===== src/rtl/hex_word_parser_pkg.sv =====
// Shared types and constants for the hex word parser: FSM states,
// delimiter characters, error codes and a delimiter classifier.
package hex_word_parser_pkg;

    typedef enum logic [1:0] {
        ST_IDLE  = 2'd0,
        ST_ACCUM = 2'd1,
        ST_DONE  = 2'd2,
        ST_ERR   = 2'd3
    } state_t;

    localparam logic [7:0] DLM_SP    = 8'h20;
    localparam logic [7:0] DLM_COMMA = 8'h2C;
    localparam logic [7:0] DLM_CR    = 8'h0D;
    localparam logic [7:0] DLM_LF    = 8'h0A;

    localparam logic [1:0] ERR_NONE     = 2'd0;
    localparam logic [1:0] ERR_INVALID  = 2'd1;
    localparam logic [1:0] ERR_OVERFLOW = 2'd2;

    // True when the character terminates a token.
    function automatic logic is_delimiter(input logic [7:0] c);
        return (c == DLM_SP) || (c == DLM_COMMA) || (c == DLM_CR) || (c == DLM_LF);
    endfunction

endpackage


===== src/rtl/hex_word_parser_if.sv =====
// Character-in / word-out bus of the hex word parser.
// Handshake rule for both channels: a transfer happens on a rising clock
// edge where valid and ready are both high; the source holds data stable
// while valid is high and ready is low, and ready never depends
// combinationally on valid.
interface hex_word_parser_if #(
    parameter int WIDTH = 32
);
    localparam int NMAX  = WIDTH / 4;
    localparam int NIB_W = $clog2(NMAX + 1);

    logic [7:0]       rx_data;
    logic             rx_valid;
    logic             rx_ready;
    logic [WIDTH-1:0] word;
    logic             word_valid;
    logic             word_ready;
    logic [NIB_W-1:0] nib_cnt;
    logic             err_flg;
    logic [1:0]       err_code;

    // Character source / word consumer side.
    modport master (
        output rx_data, rx_valid, word_ready,
        input  rx_ready, word, word_valid, nib_cnt, err_flg, err_code
    );

    // Parser side.
    modport slave (
        input  rx_data, rx_valid, word_ready,
        output rx_ready, word, word_valid, nib_cnt, err_flg, err_code
    );
endinterface


===== src/rtl/hex_word_parser_dc_ascii_hex.sv =====
// ASCII to hex nibble decoder: flags 0-9, A-F, a-f and returns the value.
module DC_ASCII_HEX (
    input  logic [7:0] i_ascii,
    output logic [3:0] o_hex,
    output logic       o_hex_flg
);

    // Range-classify the character and derive the nibble value.
    always_comb begin
        o_hex     = 4'd0;
        o_hex_flg = 1'b0;
        if (i_ascii >= 8'h30 && i_ascii <= 8'h39) begin
            o_hex     = i_ascii[3:0];
            o_hex_flg = 1'b1;
        end else if ((i_ascii >= 8'h41 && i_ascii <= 8'h46) ||
                     (i_ascii >= 8'h61 && i_ascii <= 8'h66)) begin
            // 'A'/'a' have low nibble 1, so adding 9 yields 10..15.
            o_hex     = i_ascii[3:0] + 4'd9;
            o_hex_flg = 1'b1;
        end
    end

endmodule


===== src/rtl/hex_word_parser.sv =====
// Hex word parser: assembles hex digits from an ASCII stream into a word,
// emits it on a delimiter, and flags invalid characters or overflow.
module hex_word_parser
    import hex_word_parser_pkg::*;
#(
    parameter int WIDTH = 32
) (
    input  logic             i_clk,
    input  logic             i_rst,
    hex_word_parser_if.slave bus,
    output state_t           o_state
);

    localparam int NMAX  = WIDTH / 4;
    localparam int NIB_W = $clog2(NMAX + 1);

    state_t           r_state;
    state_t           w_state_nxt;
    logic [WIDTH-1:0] r_word;
    logic [NIB_W-1:0] r_nib_cnt;
    logic             r_err_flg;
    logic [1:0]       r_err_code;

    logic [3:0]       w_hex;
    logic             w_hex_flg;
    logic             w_is_dlm;
    logic             w_accept;
    logic             w_load_first;
    logic             w_shift;
    logic             w_clear;
    logic             w_err_set;
    logic [1:0]       w_err_code_nxt;
    logic [WIDTH-1:0] w_digit_ext;

    DC_ASCII_HEX u_dec (
        .i_ascii   (bus.rx_data),
        .o_hex     (w_hex),
        .o_hex_flg (w_hex_flg)
    );

    assign w_is_dlm = is_delimiter(bus.rx_data);

    // Ready/valid come from the registered state only.
    assign bus.rx_ready   = (r_state != ST_DONE);
    assign bus.word_valid = (r_state == ST_DONE);
    assign w_accept       = bus.rx_valid && bus.rx_ready;

    assign bus.word     = r_word;
    assign bus.nib_cnt  = r_nib_cnt;
    assign bus.err_flg  = r_err_flg;
    assign bus.err_code = r_err_code;
    assign o_state      = r_state;

    // Zero-extend the decoded nibble to word width (also valid for WIDTH=4).
    always_comb begin
        w_digit_ext      = '0;
        w_digit_ext[3:0] = w_hex;
    end

    // State register.
    always_ff @(posedge i_clk or posedge i_rst) begin
        if (i_rst) begin
            r_state <= ST_IDLE;
        end else begin
            r_state <= w_state_nxt;
        end
    end

    // Next-state decode and datapath strobes.
    always_comb begin
        w_state_nxt    = r_state;
        w_load_first   = 1'b0;
        w_shift        = 1'b0;
        w_clear        = 1'b0;
        w_err_set      = 1'b0;
        w_err_code_nxt = ERR_NONE;
        case (r_state)
            ST_IDLE: begin
                if (w_accept) begin
                    if (w_hex_flg) begin
                        w_load_first = 1'b1;
                        w_state_nxt  = ST_ACCUM;
                    end else if (!w_is_dlm) begin
                        w_err_set      = 1'b1;
                        w_err_code_nxt = ERR_INVALID;
                        w_state_nxt    = ST_ERR;
                    end
                end
            end
            ST_ACCUM: begin
                if (w_accept) begin
                    if (w_hex_flg) begin
                        if (r_nib_cnt == NIB_W'(NMAX)) begin
                            w_err_set      = 1'b1;
                            w_err_code_nxt = ERR_OVERFLOW;
                            w_state_nxt    = ST_ERR;
                        end else begin
                            w_shift = 1'b1;
                        end
                    end else if (w_is_dlm) begin
                        w_state_nxt = ST_DONE;
                    end else begin
                        w_err_set      = 1'b1;
                        w_err_code_nxt = ERR_INVALID;
                        w_state_nxt    = ST_ERR;
                    end
                end
            end
            ST_DONE: begin
                if (bus.word_ready) begin
                    w_clear     = 1'b1;
                    w_state_nxt = ST_IDLE;
                end
            end
            ST_ERR: begin
                // Discard everything until a delimiter resynchronises.
                if (w_accept && w_is_dlm) begin
                    w_state_nxt = ST_IDLE;
                end
            end
            default: begin
                w_state_nxt = ST_IDLE;
            end
        endcase
    end

    // Word, digit count and error reporting registers.
    always_ff @(posedge i_clk or posedge i_rst) begin
        if (i_rst) begin
            r_word     <= '0;
            r_nib_cnt  <= '0;
            r_err_flg  <= 1'b0;
            r_err_code <= ERR_NONE;
        end else begin
            r_err_flg <= 1'b0;
            if (w_err_set) begin
                r_word     <= '0;
                r_nib_cnt  <= '0;
                r_err_flg  <= 1'b1;
                r_err_code <= w_err_code_nxt;
            end else if (w_load_first) begin
                r_word    <= w_digit_ext;
                r_nib_cnt <= NIB_W'(1);
            end else if (w_shift) begin
                r_word    <= (r_word << 4) | w_digit_ext;
                r_nib_cnt <= r_nib_cnt + NIB_W'(1);
            end else if (w_clear) begin
                r_word    <= '0;
                r_nib_cnt <= '0;
            end
        end
    end

endmodule


===== src/flat_wrapper.sv =====
// flat-port wrapper written by rule: the top's interface ports become plain ports
module hex_word_parser_flat import hex_word_parser_pkg::*;
#(
    parameter int WIDTH = 32
)
  (i_clk, i_rst, o_state, bus_rx_data, bus_rx_valid, bus_word_ready, bus_rx_ready, bus_word, bus_word_valid, bus_nib_cnt, bus_err_flg, bus_err_code);
  hex_word_parser_if #(.WIDTH(WIDTH)) bus_i ();
  input  logic i_clk;
  input  logic i_rst;
  output state_t o_state;
  input wire logic [$bits(bus_i.rx_data)-1:0] bus_rx_data;
  input wire logic [$bits(bus_i.rx_valid)-1:0] bus_rx_valid;
  input wire logic [$bits(bus_i.word_ready)-1:0] bus_word_ready;
  output wire logic [$bits(bus_i.rx_ready)-1:0] bus_rx_ready;
  output wire logic [$bits(bus_i.word)-1:0] bus_word;
  output wire logic [$bits(bus_i.word_valid)-1:0] bus_word_valid;
  output wire logic [$bits(bus_i.nib_cnt)-1:0] bus_nib_cnt;
  output wire logic [$bits(bus_i.err_flg)-1:0] bus_err_flg;
  output wire logic [$bits(bus_i.err_code)-1:0] bus_err_code;
  assign bus_i.rx_data = bus_rx_data;
  assign bus_i.rx_valid = bus_rx_valid;
  assign bus_i.word_ready = bus_word_ready;
  assign bus_rx_ready = bus_i.rx_ready;
  assign bus_word = bus_i.word;
  assign bus_word_valid = bus_i.word_valid;
  assign bus_nib_cnt = bus_i.nib_cnt;
  assign bus_err_flg = bus_i.err_flg;
  assign bus_err_code = bus_i.err_code;
  hex_word_parser #(.WIDTH(WIDTH)) u_core (.i_clk(i_clk), .i_rst(i_rst), .bus(bus_i), .o_state(o_state));
endmodule

===== config.mk =====
export PLATFORM = asap7
export DESIGN_NAME = hex_word_parser_flat
export DESIGN_NICKNAME = d
export VERILOG_FILES = /design/src/rtl/hex_word_parser_pkg.sv /design/src/rtl/hex_word_parser_if.sv /design/src/rtl/hex_word_parser_dc_ascii_hex.sv /design/src/rtl/hex_word_parser.sv /design/src/flat_wrapper.sv
export SDC_FILE = /design/constraint.sdc
export NUM_CORES = 1
export LEC_CHECK = 0
export BUFFER_PORTS_ARGS = -buffer_cell BUFx2_ASAP7_75t_R
export CORE_MARGIN = 1
export CORE_UTILIZATION = 35
export CORNER = BC
export DETAILED_ROUTE_END_ITERATION = 10
export MAX_ROUTING_LAYER = M5
export SYNTH_ARGS = -nofsm -noshare
export SYNTH_HDL_FRONTEND = slang
export SYNTH_HIERARCHICAL = 1
export SYNTH_MINIMUM_KEEP_SIZE = 0
export SYNTH_SLANG_ARGS = --single-unit

===== constraint.sdc =====
# times in ps, capacitances in fF
create_clock -name i_clk -period 270 [get_ports i_clk]
set_input_delay 27 -clock i_clk [delete_from_list [all_inputs] [get_ports i_clk]]
set_output_delay 27 -clock i_clk [all_outputs]
set_load 0.5 [all_outputs]

Yosys cells after proc, flatten, opt, wreduce, memory -nomap -nowiden
Index checks and enable logic that the tools add are counted.
{"block": "totals", "ff_bits": 41, "input_bits": 12, "out_inout_bits": 43, "word_cells": 87}
{"block": "classes", "n_addsub": 2, "order_cmp": 6, "n_eq_ne": 15, "muxes": 46, "bitwise_logic": 1, "reduce_logical": 12}
{"cell": "$mux W32", "count": 4}
{"cell": "$or A32 B4 Y32", "count": 1}
{"cell": "$mux W2", "count": 13}
{"cell": "$mux W4", "count": 6}
{"cell": "$mux W1", "count": 20}
{"cell": "$eq A8 B4 Y1 const B", "count": 2}
{"cell": "$eq A8 B6 Y1 const B", "count": 2}
{"cell": "$ge A8 B7 Y1 const B", "count": 2}
{"cell": "$le A8 B7 Y1 const B", "count": 2}
{"cell": "$ge A8 B6 Y1 const B", "count": 1}
{"cell": "$le A8 B6 Y1 const B", "count": 1}
{"cell": "$pmux W2 S4", "count": 1}
{"cell": "$ne A2 B1 Y1 const B", "count": 3}
{"cell": "$reduce_and A6 Y1", "count": 1}
{"cell": "$logic_and A1 B1 Y1", "count": 5}
{"cell": "$add A4 B1 Y4 const B", "count": 1}
{"cell": "$add A4 B4 Y4 const B", "count": 1}
{"cell": "$eq A2 B2 Y1 const B", "count": 2}
{"cell": "$eq A4 B4 Y1 const B", "count": 1}
{"cell": "$logic_or A1 B1 Y1", "count": 4}
{"cell": "$ne A2 B2 Y1 const B", "count": 2}
{"cell": "$pmux W2 S2", "count": 1}
{"cell": "$reduce_bool A4 Y1", "count": 1}
{"cell": "$ne A3 B2 Y1 const B", "count": 1}
{"cell": "other kinds (4)", "count": 4}

Longest topological paths before layout
Gate-level depths: netlist (run 1).
{"block": "depth", "depth_word": 11, "mapped_depth": 12}

Modules after synthesis
The synthesis (run 1) kept the hierarchy.
{"mod": "hex_word_parser", "instances": 1, "cells_per_inst": 217, "area_per_inst_um2": 31.668, "seq_area_each_um2": 15.542}
{"mod": "DC_ASCII_HEX", "instances": 1, "cells_per_inst": 25, "area_per_inst_um2": 2.129, "seq_area_each_um2": 0.000}

Worst setup path after synthesis (run 1)
OpenSTA, ideal clock, no wires.
{"block": "synth_timing", "path_kind": "input to register", "from": "input bus_rx_data[7]", "to": "register u_core.r_word[5] (netlist: u_core/bus.word[5])", "t_arrival_ps": 239.3, "required_ps": 255.4, "slack_ps": 16.0, "path_stages": 12, "path_cell_list": "INVx1 AND4x2 OA211x2 AO21x1 BUFx6f AND3x2 NAND2x1 OA211x2 OAI21x1 BUFx6f OAI22x1 AND2x2"}
{"block": "synth_between", "elab_chain_len": 11, "word_cells_on_any_way": 35, "cone_classes": "order compare: 6; eq/ne: 4; mux: 17; reduce/logical: 8"}
{"element": "from (decl)", "line_no": "flat_wrapper.sv:11", "source": "input wire logic [$bits(bus_i.rx_data)-1:0] bus_rx_data;"}
{"element": "$ge A8 B7 Y1 (tied with other cells)", "line_no": "hex_word_parser_dc_ascii_hex.sv:15", "source": "end else if ((i_ascii >= 8'h41 && i_ascii <= 8'h46) ||"}
{"element": "$logic_and A1 B1 Y1 (on tied branches)", "line_no": "hex_word_parser_dc_ascii_hex.sv:15, hex_word_parser_dc_ascii_hex.sv:16"}
{"element": "$logic_or A1 B1 Y1", "line_no": "hex_word_parser_dc_ascii_hex.sv:15"}
{"element": "$mux W1", "line_no": "hex_word_parser_dc_ascii_hex.sv:15"}
{"element": "$mux W1 *", "line_no": "hex_word_parser_dc_ascii_hex.sv:12", "source": "if (i_ascii >= 8'h30 && i_ascii <= 8'h39) begin"}
{"element": "via u_core.w_hex_flg", "line_no": "hex_word_parser.sv:25", "source": "logic w_hex_flg;"}
{"element": "$mux W1", "line_no": "hex_word_parser.sv:92", "source": "if (w_hex_flg) begin"}
{"element": "$mux W1", "line_no": "hex_word_parser.sv:91", "source": "if (w_accept) begin"}
{"element": "$mux W1", "line_no": "hex_word_parser.sv:77", "source": "case (r_state)"}
{"element": "$mux W32", "line_no": "hex_word_parser.sv:144", "source": "end else if (w_shift) begin"}
{"element": "$mux W32", "line_no": "hex_word_parser.sv:141", "source": "end else if (w_load_first) begin"}
{"element": "$mux W32", "line_no": "hex_word_parser.sv:136", "source": "if (w_err_set) begin"}
{"element": "to (signal assigned)", "line_no": "hex_word_parser.sv:142", "source": "r_word <= w_digit_ext;"}
{"element": "to (signal assigned)", "line_no": "hex_word_parser.sv:145", "source": "r_word <= (r_word << 4) | w_digit_ext;"}
{"element": "to (decl)", "line_no": "hex_word_parser.sv:19", "source": "logic [WIDTH-1:0] r_word;"}
The timed path passes the listed nets; every way through them passes the cells marked *.
A chain may end at the register's enable or synchronous reset.

Worst setup path after layout (run 1)
{"block": "layout_timing", "from": "input bus_rx_data[7]", "to": "register u_core.r_word[4] (netlist: u_core/bus.word[4])"}
The elaborated chain is that of the path after synthesis.

==> results of run 1 <==
==> final cells by class <==
cell class / instances / area [um2]
Fill cell: 548 / 52.8
Inverter: 57 / 2.60
Clock buffer: 5 / 0.365
Clock inverter: 3 / 0.262
Sequential cell: 41 / 15.5
Timing Repair Buffer: 66 / 5.16
Tie cell: 41 / 1.79
Multi-Input combinational cell: 132 / 14.4
Tap cell: 72 / 2.10
==> layer usage <==
layer	GRT usage	part of all wire	routed length, um	vias to the layer above
M5	0.0211	0.039	24	0
M3	0.102	0.44	271	111
M1	-	-	-	953
M6	-	0	0	0
M2	0.139	0.45	279	1359
M4	0.0180	0.074	46	25
M7	-	0	0	-
==> power groups by stage <==
stage | Sequential [uW] | Combinational (uW) | Clock, uW
floorplan | 156 | 128 | 0
global placement | 158 | 150 | 0
detailed placement | 158 | 149 | 0
CTS | 154 | 150 | 119
global route | 154 | 156 | 125
finish | 154 | 149 | 117
==> flip-flops by register name, indices dropped and copies added (netlist names) <==
signal               cells
u_core/bus.err_flg       1
u_core/bus.err_code      2
u_core/bus.nib_cnt       4
u_core/o_state           2
u_core/bus.word         32
==> worst max path at each step <==
| stage | endpoint | startpoint | slack (ps) | cells after the start |
|---|---|---|---|---|
| 2_1_floorplan | u_core/bus.word[5] | bus_rx_data[7] | 16 | 12 |
| 3_3_place_gp | u_core/bus.word[1] | bus_rx_data[7] | 9 | 12 |
| 3_5_place_dp | u_core/bus.word[3] | bus_rx_data[7] | 6 | 12 |
| 4_1_cts | u_core/bus.word[3] | bus_rx_data[7] | 50 | 12 |
| 5_1_grt | u_core/bus.word[3] | u_core/o_state[0] | 44 | 7 |
| 6_report | u_core/bus.word[4] | bus_rx_data[7] | 48 | 12 |
==> per-stage QoR <==
| step | hold slack [ps] | setup slack [ps] |
|---|---|---|
| 5_1_grt | 11.5 | 43.9 |
| 6_report | 11.9 | 48.1 |
| 3_3_place_gp | 37.8 | 8.83 |
| 4_1_cts | 12.0 | 49.6 |
| 2_1_floorplan | 37.0 | 16.0 |
| 3_5_place_dp | 38.5 | 5.82 |
==> layout by cell type (no fill, tap or decap), types with 2 or more instances in the layout <==
master / count
OAI21x1: 8
OAI22x1: 28
OA21x2: 6
DFFASRHQNx1: 41
AND2x2: 31
BUFx3: 9
AND3x1: 5
INVx1: 54
INVx5: 2
AO21x1: 8
TIEHIx1: 41
AO22x1: 6
NOR2x1: 5
BUFx6f: 3
AND4x1: 3
OA211x2: 4
AO21x2: 3
AND4x2: 2
NAND2x1: 10
INVx3: 2
BUFx2: 59
OR3x1: 4
==> worst max-delay path, cell delays in order <==
cell and delay (ps):
BUFx2 13, INVx1 8, AND4x2 30, OA211x2 23, AO21x1 15, BUFx3 18
OA33x2 19, OA211x2 21, OAI21x1 12, BUFx6f 21, OAI22x1 15, AND2x2 17
==> cell families after synthesis <==
logic type,Yosys count,share of synthesized area
compound gates,65,0.241
xor+xnor,1,0.00475
buf+inv,68,0.113
flops,41,0.460
other cells,1,0.00129
simple gates,66,0.180
==> results by group, run 1 <==
Clock network
  • Number of clock buffers inserted by TritonCTS: 5
  • Clock transition time at the flip-flop clock pins of the worst setup and hold paths: 29 ps
  • H-tree Lvls: 2
  • Clock tree from TritonCTS: built
  • Clock sinks: 41
  • Setup fix buffers added after clock tree synthesis: 0
  • Post-cts resize count: 0
  • Skew-Pair Late Insertion Delay: roughly 41 ps
  • Maximum buffer depth of the clock tree: 2
  • # hold bufs at CTS: 0
  • Clock root buffer: BUFx2

Power and ir drop
  • Worst IR Drop VDD: 2680 uV
  • Gate power share: 0.354
  • Register share of total power: 0.367
  • Cell area power density: 9930 mW/mm2
  • Internal power consumption: 235 uW
  • Lkg Pwr: approximately 0.021 uW
  • Total Power Consumption: about 420 uW
  • Switching power summed over all nets: roughly 180 uW
  • Clock Power Share: 0.279
  • Switching Fraction: 0.440

Hold path
  • Min-Delay Path Class: input port to async pin

Logic synthesis
  • Leading post-synthesis cells by instance count: INVx1 (54), DFFASRHQNx1 (41), AND2x2 (31)
  • Cell area after technology mapping: about 34 um2
  • Top FF cell, synth: DFFASRHQNx1
  • Mean instance size in the synthesized netlist: ~0.14 um2
  • Cell types occupying the most area after synthesis: DFFASRHQNx1 (46%), OAI22x1 (12%), AND2x2 (8.0%)
  • Cell type with the highest aggregate area in the netlist: DFFASRHQNx1
  • Gate count after technology mapping: roughly 240
  • Count of state elements after synthesis: 41
  • Cell with the most instances after synthesis: INVx1
  • Number of library cell types mapped by synthesis: 32
  • Fraction of post-synthesis cell area in the top cell type by area: 0.460
  • Yosys synthesis warning count: 34
  • Post-synth ARST share: 1.00
  • Register area share after synthesis: 0.460

Die
  • Placeable core area: ~95 um2
  • Area of the die: roughly 140 um2
  • Number of placement rows: 36
  • Die Y: ~12 um
  • Starting Density: 0.356
  • DIE WIDTH: between 10 and 15 um
  • I/O pins: 55

Route
  • Avg WL per Cell: about 1.5 um
  • Total vias in the final route: between 2000 and 2500
  • Via-to-Cell Ratio: ~5.9
  • Wire length reported by the detailed router: a little over 600 um
  • Remaining design rule violation count: 0
  • Drt initial violations: 66
  • Router iterations before antenna repair: 4
  • Post-route antenna net violation count: 0

Setup path
  • Startpoint-to-endpoint class of the critical path: input port to register
  • R2R Setup Slk: 51 ps
  • Critical-path maximum fanout: 20
  • Arrival @ worst endpoint: 249 ps
  • Endpoint of the most critical register-to-register path: u_core/bus.word[3]
  • Worst path required time: around 300 ps
  • Count of cells along the worst register-to-register path: 7
  • Startpoint of the most critical register-to-register path: u_core/o_state[0]
  • Kind of end point of the critical path: register
  • Kind of launch point of the worst setup path: input port

Placement
  • Count of buffers inserted at the top-level ports: 54
  • DP Cell Count: 409
  • Routability congestion estimate: about 0.52
  • Post-detailed-placement cell area: between 40 and 50 um2
  • HPWL after detailed placement: ~480 um

Final layout
  • Diode count: 0
  • Final-stage net count: between 300 and 400
  • Cell area after layout: roughly 42 um2
  • Final core utilization: 0.444
  • Proportion of layout cells with a drive suffix above 1: 0.368
  • Area growth from synthesis to final layout: 24.9%
  • Final standard cell count with taps included and fillers excluded: approximately 420

STA
  • Achievable Freq: approximately 4500 MHz
  • Final worst clock skew: approximately 4.3 ps
  • Transition at the pin with the smallest max-transition slack: between 90 and 100 ps
  • Unrepaired setup endpoints after global routing: false
  • Period Utilization, post-route: 0.822
  • Setup TNS after final layout: 0 ps
  • Worst rel slew slack: 0.698
  • Final critical delay including setup and external delays: between 200 and 250 ps
  • Endpoints failing hold: 0
  • Count of final max-slew check failures: 0
  • Number of setup violations in the final report: 0

Flow run
  • Max cap viols: 0

GRT
  • Pin count of the biggest net entering global routing: between 40 and 50
  • Total gr overflow: 0
  • Overall fraction of global-route tracks in use: 0.0741
  • First-pass GRT wire length: ~1.0 mm
  • Number of global-route vias before repair: 2293

Outcome
  • Outcome: finished clean
Note: power is estimated with default switching activity, not from simulation.
==> inputs of run 2 (changes only) <==
ABC_AREA = 1   (was default)
clock period = 180 ps   (was 270 ps; I/O delays follow)
==> run 2 against run 1 <==
- the flow now finishes with violations (negative setup slack)
- area after synthesis up 7.5%
- wire length up 12%
- cell count up 21%
- worst hold slack worse by 12 ps
- setup slack worse by 53 ps
- critical path type is now register to register
- critical endpoint is now u_core/bus.word[14]
- highest routed layer unchanged
==> results by group, run 2 <==
Route
  • Routed M3 length: about 340 um
  • Post-route antenna net violation count: 0
  • Length of routed wiring on M2: between 200 and 300 um
  • Avg WL per Cell: approximately 1.4 um
  • Total vias in the final route: 2668
  • Drt initial violations: 16
  • Wire length reported by the detailed router: 698 um
  • Via-to-Cell Ratio: 5.30
  • Wire length on M4: around 43 um
  • Router iterations before antenna repair: 3
  • Remaining design rule violation count: 0

Placement
  • Routability congestion estimate: 0.564
  • Count of buffers inserted at the top-level ports: between 50 and 60
  • Post-detailed-placement cell area: 48.3 um2
  • Setup slack at placement: -49.9 ps
  • HPWL after detailed placement: roughly 560 um

Clock network
  • Maximum buffer depth of the clock tree: 2
  • Skew-Pair Late Insertion Delay: slightly above 40 ps
  • Clock root buffer: BUFx2
  • Clock sinks: slightly above 40
  • Number of clock buffers inserted by TritonCTS: 5
  • Clock tree from TritonCTS: built
  • H-tree Lvls: 2
  • Clock transition time at the flip-flop clock pins of the worst setup and hold paths: approximately 28 ps

STA
  • Worst hold margin: just over 0.04 ps
  • Setup TNS after final layout: -131 ps
  • Number of setup violations in the final report: 36
  • Final critical delay including setup and external delays: around 190 ps
  • Achievable Freq: ~5400 MHz
  • Final worst clock skew: ~3.7 ps
  • Endpoints failing hold: 0
  • Worst rel slew slack: 0.778
  • Count of final max-slew check failures: 0
  • Unrepaired setup endpoints after global routing: true
  • Period Utilization, post-route: 1.03
  • Transition at the pin with the smallest max-transition slack: between 70 and 80 ps
  • Worst path setup slack after routing: -5.10 ps

Logic synthesis
  • Number of library cell types mapped by synthesis: 27
  • Adder-Cell Fraction of Synth Area: 0
  • Largest family of logic cells by synthesized area: simple AND/OR/NAND/NOR gates
  • Top FF cell, synth: DFFASRHQNx1
  • Cell with the most instances after synthesis: INVx1
  • Yosys synthesis warning count: 34
  • Post-synthesis compound-gate area fraction: 0.202
  • Gate count after technology mapping: about 280
  • Cell area after technology mapping: ~36 um2
  • Register area share after synthesis: 0.428
  • Cell type with the highest aggregate area in the netlist: DFFASRHQNx1
  • Post-synthesis share of cell area spent on and, or, nand and nor gates: 0.256
  • Fraction of post-synthesis cell area in the top cell type by area: 0.428
  • Cell types occupying the most area after synthesis: DFFASRHQNx1 (43%), OAI21x1 (14%), NAND2x1 (13%)
  • Count of state elements after synthesis: 41
  • Mean instance size in the synthesized netlist: 0.132 um2
  • Post-synth ARST share: 1.00
  • Xor and xnor fraction of the mapped netlist area: 0.00883
  • Leading post-synthesis cells by instance count: INVx1 (58), NAND2x1 (52), OAI21x1 (44)

Flow run
  • Max cap viols: 0

Setup path
  • List of cells traversed by the critical path: INVx1 > OR4x1 > NAND2x2 > NAND2x2 > AOI21x1 > NAND2x2 > BUFx6f > OAI21x1
  • Worst path required time: between 200 and 250 ps
  • Combined buffer and inverter count along the critical path: 2
  • Kind of launch point of the worst setup path: register
  • Arrival @ worst endpoint: around 210 ps
  • Critical-path maximum fanout: 9
  • Slowest stage cell, crit path: DFFASRHQNx1
  • Startpoint-to-endpoint class of the critical path: register to register
  • Crit path max-delay family: simple AND/OR/NAND/NOR gates
  • Delay contributed by the slowest stage of the critical path: approximately 47 ps
  • Cell with the most instances on the worst path: NAND2x2
  • Kind of end point of the critical path: register

Final layout
  • Top library cells by usage in the layout, fill and taps aside: BUFx2 (61), INVx1 (55), NAND2x1 (52), BUFx3 (50), OAI21x1 (44)
  • Cell area after layout: ~50 um2
  • Max reg flops: 32
  • Number of fill cells: 572
  • Commonest non-fill, non-tap cell in the layout: BUFx2
  • Final-stage net count: 441
  • Proportion of layout cells with a drive suffix above 1: 0.343
  • Diode count: 0
  • Area growth from synthesis to final layout: 37.2%

Outcome
  • Outcome: complete, but fails checks
  • Violations in the final reports: negative setup slack

Power and ir drop
  • Lkg Pwr: 0.0274 uW
  • Total Power Consumption: 872 uW
  • Worst IR Drop VDD: 5860 uV
  • Cell area power density: between 15000 and 20000 mW/mm2

Hold path
  • Min-Delay Path Class: input port to async pin

GRT
  • Overall fraction of global-route tracks in use: 0.0792
  • Total gr overflow: 0
  • Number of global-route vias before repair: between 2000 and 3000
  • Pin count of the biggest net entering global routing: 32
  • First-pass GRT wire length: 1.18 mm

Die
  • Die Y: 12.2 um
  • Number of placement rows: 37
  • Placeable core area: between 100 and 150 um2
  • Area of the die: ~150 um2
  • I/O pins: 55
  • DIE WIDTH: about 12 um
  • Starting Density: 0.358
run 2: changes by cell type after synthesis, moves of 5 or more:
| cell | change |
|---|---|
| NOR2x1 | +15 |
| OAI22x1 | -28 |
| AOI21x1 | +10 |
| AND2x2 | -26 |
| AO22x1 | -5 |
| NAND2x1 | +42 |
| OAI21x1 | +36 |
run 2: worst register-to-register path, stage delays in order (launching register included):
cell and delay, ps:
DFFASRHQNx1 47, INVx1 10, OR4x1 31, NAND2x2 16, NAND2x2 8, AOI21x1 13
NAND2x2 14, BUFx6f 21, OAI21x1 12
run 2: worst paths after layout:
| kind | startpoint | to | slack (ps) | cells after the start |
|---|---|---|---|---|
| setup reg to reg | u_core/bus.nib_cnt[1] | u_core/bus.word[14] | -5 | 8 |
| hold reg to reg | u_core/bus.word[5] | u_core/bus.word[5] | 38 | 1 |
| min in group i_clk | bus_rx_valid | u_core/o_state[1] | 12 | 5 |
| max in group asynchronous | i_rst | u_core/bus.word[11] | 124 | 4 |
| setup / recovery | u_core/bus.nib_cnt[1] | u_core/bus.word[14] | -5 | 8 |
| hold / removal | i_rst | u_core/bus.nib_cnt[1] | 0.04 | 3 |
run 2: cell families after synthesis:
family                    after synthesis
and+or+nand+nor                        97
buffers and inverters                  71
AOI/OAI and AO/OA                      64
DFF                                    41
xor gates and xnor gates                2
other                                   1
run 2: layout make-up:
class / count / area (um2) / area share
clock buffer: 6 / 0.539 / 0.0108
clock inverter: 1 / 0.0875 / 0.00176
inverter: 63 / 2.90 / 0.0582
multi-input combinational: 163 / 17.2 / 0.345
sequential: 41 / 15.5 / 0.312
tap: 74 / 2.16 / 0.0433
tie: 41 / 1.79 / 0.0360
timing repair buffer: 114 / 9.62 / 0.193
run 2: metrics by stage:
step	util	std cells
finish	0.491	503
global route	0.491	503
CTS	0.489	502
detailed placement	0.476	489
global placement	0.476	489
floorplan	-	316
run 2: what timing repair did:
| item | 4_1_cts | 5_1_grt |
|---|---|---|
| setup endpoints to repair | 36 | 38 |
| pin swaps | 3 | 2 |
| hold buffers | 2 | 0 |
| cloned | 1 | 0 |
| gates resized for setup | 7 | 3 |
| hold endpoints to repair | 11 | 0 |
| setup buffers | 4 | 1 |
run 2: layer usage:
layer,global-route usage,vias up,share of wire
M4,0.0200,32,0.062
M3,0.120,91,0.49
M1,-,1105,-
M5,0.0196,0,0.037
M7,-,-,0
M2,0.138,1440,0.41
M6,-,0,0
run 2: report_power, final:
group,switching (uW),leakage (uW),internal [uW]
Combinational,244,0.0228,204
Clock,115,0.000435,66.4
Sequential,13.4,0.00415,228
==> inputs of run 3 (changes only) <==
CELL_PAD_IN_SITES_DETAIL_PLACEMENT = 0   (was default)
CELL_PAD_IN_SITES_GLOBAL_PLACEMENT = 1   (was default)
PLACE_DENSITY_LB_ADDON = 0.1   (was default)
SYNTH_HIERARCHICAL = default   (was 1)
SYNTH_MINIMUM_KEEP_SIZE = default   (was 0)
clock period = 200 ps   (was 180 ps; I/O delays follow)
==> run 3 against run 2 <==
- clock-buffer cell count is 2 higher
- the flow now finishes without violations
- via count is 13% lower
- fmax is 3.3% lower
==> results by group, run 3 <==
Logic synthesis
  • Count of state elements after synthesis: a little over 40
  • Fraction of post-synthesis cell area in the top cell type by area: 0.427
  • Register area share after synthesis: 0.427
  • Cell with the most instances after synthesis: INVx1
  • Number of library cell types mapped by synthesis: 28
  • Mean instance size in the synthesized netlist: around 0.14 um2
  • Yosys synthesis warning count: 1
  • Cell types occupying the most area after synthesis: DFFASRHQNx1 (43%), OAI21x1 (16%), NAND2x1 (8.7%)
  • Top FF cell, synth: DFFASRHQNx1
  • Cell type with the highest aggregate area in the netlist: DFFASRHQNx1
  • Leading post-synthesis cells by instance count: INVx1 (52), OAI21x1 (50), DFFASRHQNx1 (41)
  • Cell area after technology mapping: 36.4 um2
  • Post-synth ARST share: 1.00
  • Gate count after technology mapping: about 250

STA
  • Unrepaired setup endpoints after global routing: true
  • Worst hold margin: a little over 9 ps
  • Transition at the pin with the smallest max-transition slack: 63.2 ps
  • Period Utilization, post-route: 0.957
  • Number of setup violations in the final report: 0
  • Endpoints failing hold: 0
  • Worst path setup slack after routing: around 8.5 ps
  • Achievable Freq: between 5000 and 6000 MHz
  • Final critical delay including setup and external delays: roughly 190 ps
  • Worst rel slew slack: 0.802
  • Final worst clock skew: between 3 and 4 ps
  • Count of final max-slew check failures: 0

Clock network
  • Maximum buffer depth of the clock tree: 2
  • Clock transition time at the flip-flop clock pins of the worst setup and hold paths: 26 ps
  • H-tree Lvls: 2
  • Clock tree from TritonCTS: built
  • Number of clock buffers inserted by TritonCTS: 5
  • Clock sinks: a little over 40
  • Skew-Pair Late Insertion Delay: 38 ps
  • Setup fix buffers added after clock tree synthesis: 0
  • Clock root buffer: BUFx2

Setup path
  • Startpoint of the most critical register-to-register path: u_core.o_state[0]
  • Kind of end point of the critical path: register
  • Worst path required time: about 230 ps
  • Count of cells along the worst register-to-register path: 7
  • List of cells traversed by the critical path: NOR2x1 > OAI21x1 > NOR2x2 > NOR3x1 > NAND2x2 > BUFx6f > OAI21x1
  • Kind of launch point of the worst setup path: register
  • Slowest stage cell, crit path: DFFASRHQNx1
  • Critical-path maximum fanout: 12
  • Cell with the most instances on the worst path: OAI21x1
  • Delay contributed by the slowest stage of the critical path: ~61 ps
  • Arrival @ worst endpoint: 217 ps
  • Startpoint-to-endpoint class of the critical path: register to register
  • Crit path max-delay family: simple AND/OR/NAND/NOR gates
  • Combined buffer and inverter count along the critical path: 1
  • Path length in cells of the critical path: 7
  • R2R Setup Slk: around 8.5 ps
  • Endpoint of the most critical register-to-register path: u_core.bus.word[0]

Route
  • Post-route antenna net violation count: 0
  • Drt initial violations: 18
  • Wire length reported by the detailed router: between 600 and 700 um
  • Via-to-Cell Ratio: 5.31
  • Remaining design rule violation count: 0
  • Total vias in the final route: about 2300
  • Router iterations before antenna repair: 2
  • Avg WL per Cell: ~1.4 um

Placement
  • HPWL after detailed placement: between 500 and 600 um
  • Routability congestion estimate: approximately 0.53
  • Post-detailed-placement cell area: roughly 44 um2
  • Count of buffers inserted at the top-level ports: 54
  • Setup slack at placement: ~1.3 ps

Outcome
  • Outcome: finished clean

Final layout
  • Final-stage net count: 375
  • Area growth from synthesis to final layout: 22.8%
  • Cell area after layout: roughly 45 um2
  • Commonest non-fill, non-tap cell in the layout: BUFx2
  • Proportion of layout cells with a drive suffix above 1: 0.310
  • Final core utilization: 0.440
  • Max reg flops: 32
  • Top library cells by usage in the layout, fill and taps aside: BUFx2 (63), INVx1 (52), OAI21x1 (50), DFFASRHQNx1 (41), TIEHIx1 (41)
  • Diode count: 0

Die
  • DIE WIDTH: ~12 um
  • Area of the die: between 100 and 150 um2
  • I/O pins: 55
  • Number of placement rows: 37
  • Die Y: between 10 and 15 um
  • Starting Density: 0.359
  • Placeable core area: slightly above 100 um2

GRT
  • Overall fraction of global-route tracks in use: 0.0711
  • Number of global-route vias before repair: 2348
  • Total gr overflow: 0
  • First-pass GRT wire length: 1.08 mm
  • Pin count of the biggest net entering global routing: 26

Power and ir drop
  • Lkg Pwr: between 0.02 and 0.025 uW
  • Worst IR Drop VDD: 4890 uV
  • Cell area power density: approximately 15000 mW/mm2

Flow run
  • Max cap viols: 0

Hold path
  • Min-Delay Path Class: input port to async pin
==> run 3: what timing repair did <==
action                                 CTS  global route
endpoints found under the hold margin   16             0
setup endpoints to repair                0            20
gates resized for setup                  0             1
hold buffers                             1             0
==> run 3: cell type report <==
type | count | area (um2)
tie cells | 41 | 1.79
inverters | 56 | 2.54
flip-flops and latches | 41 | 15.5
clock buffers | 8 | 0.583
repair buffers | 75 | 6.11
well taps | 74 | 2.16
fillers | 629 | 56.8
multi-input cells | 143 | 15.9
==> run 3: worst max path at each step <==
stage	end	slack, ps	from
2_1_floorplan	u_core.bus.nib_cnt[1]	5	u_core.o_state[1]
3_3_place_gp	u_core.bus.word[13]	4	bus_rx_data[1]
3_5_place_dp	u_core.bus.word[17]	1	bus_rx_data[1]
4_1_cts	u_core.bus.word[17]	6	u_core.o_state[1]
5_1_grt	u_core.bus.word[8]	-0.4	u_core.o_state[0]
6_report	u_core.bus.word[0]	9	u_core.o_state[0]
==> run 3: where the power goes <==
group	switching [uW]	internal [uW]
Combinational	195	126
Sequential	17.6	198
Clock	94.0	52.8
==> run 3: cell families (layout without fill, tap and decap cells) <==
logic type | after synthesis | after routing | share of synthesized area
simple gates | 77 | 77 | 0.220
buf+inv | 68 | 139 | 0.135
compound gates | 60 | 60 | 0.189
flops | 41 | 41 | 0.427
xor+xnor | 6 | 6 | 0.0269
other cells | 1 | 41 | 0.00120
==> run 3: through the flow <==
stage	cells	setup TNS [ps]	total power, uW
2_1_floorplan	293	0	503
3_3_place_gp	429	0	546
3_5_place_dp	429	0	545
4_1_cts	438	0	692
5_1_grt	438	-0.545	715
6_report	438	0	683
==> run 3: per-layer routing <==
layer	global-route usage	vias to the layer above	wire length [um]
M3	0.114	75	324
M7	-	-	0
M5	0.0202	0	32
M1	-	938	-
M2	0.120	1277	239
M4	0.0123	35	25
M6	-	0	0
==> run 3: tightest hold or removal path, stage by stage <==
cell and delay [ps]:
BUFx2 10, BUFx2 12, INVx1 7, BUFx3 24
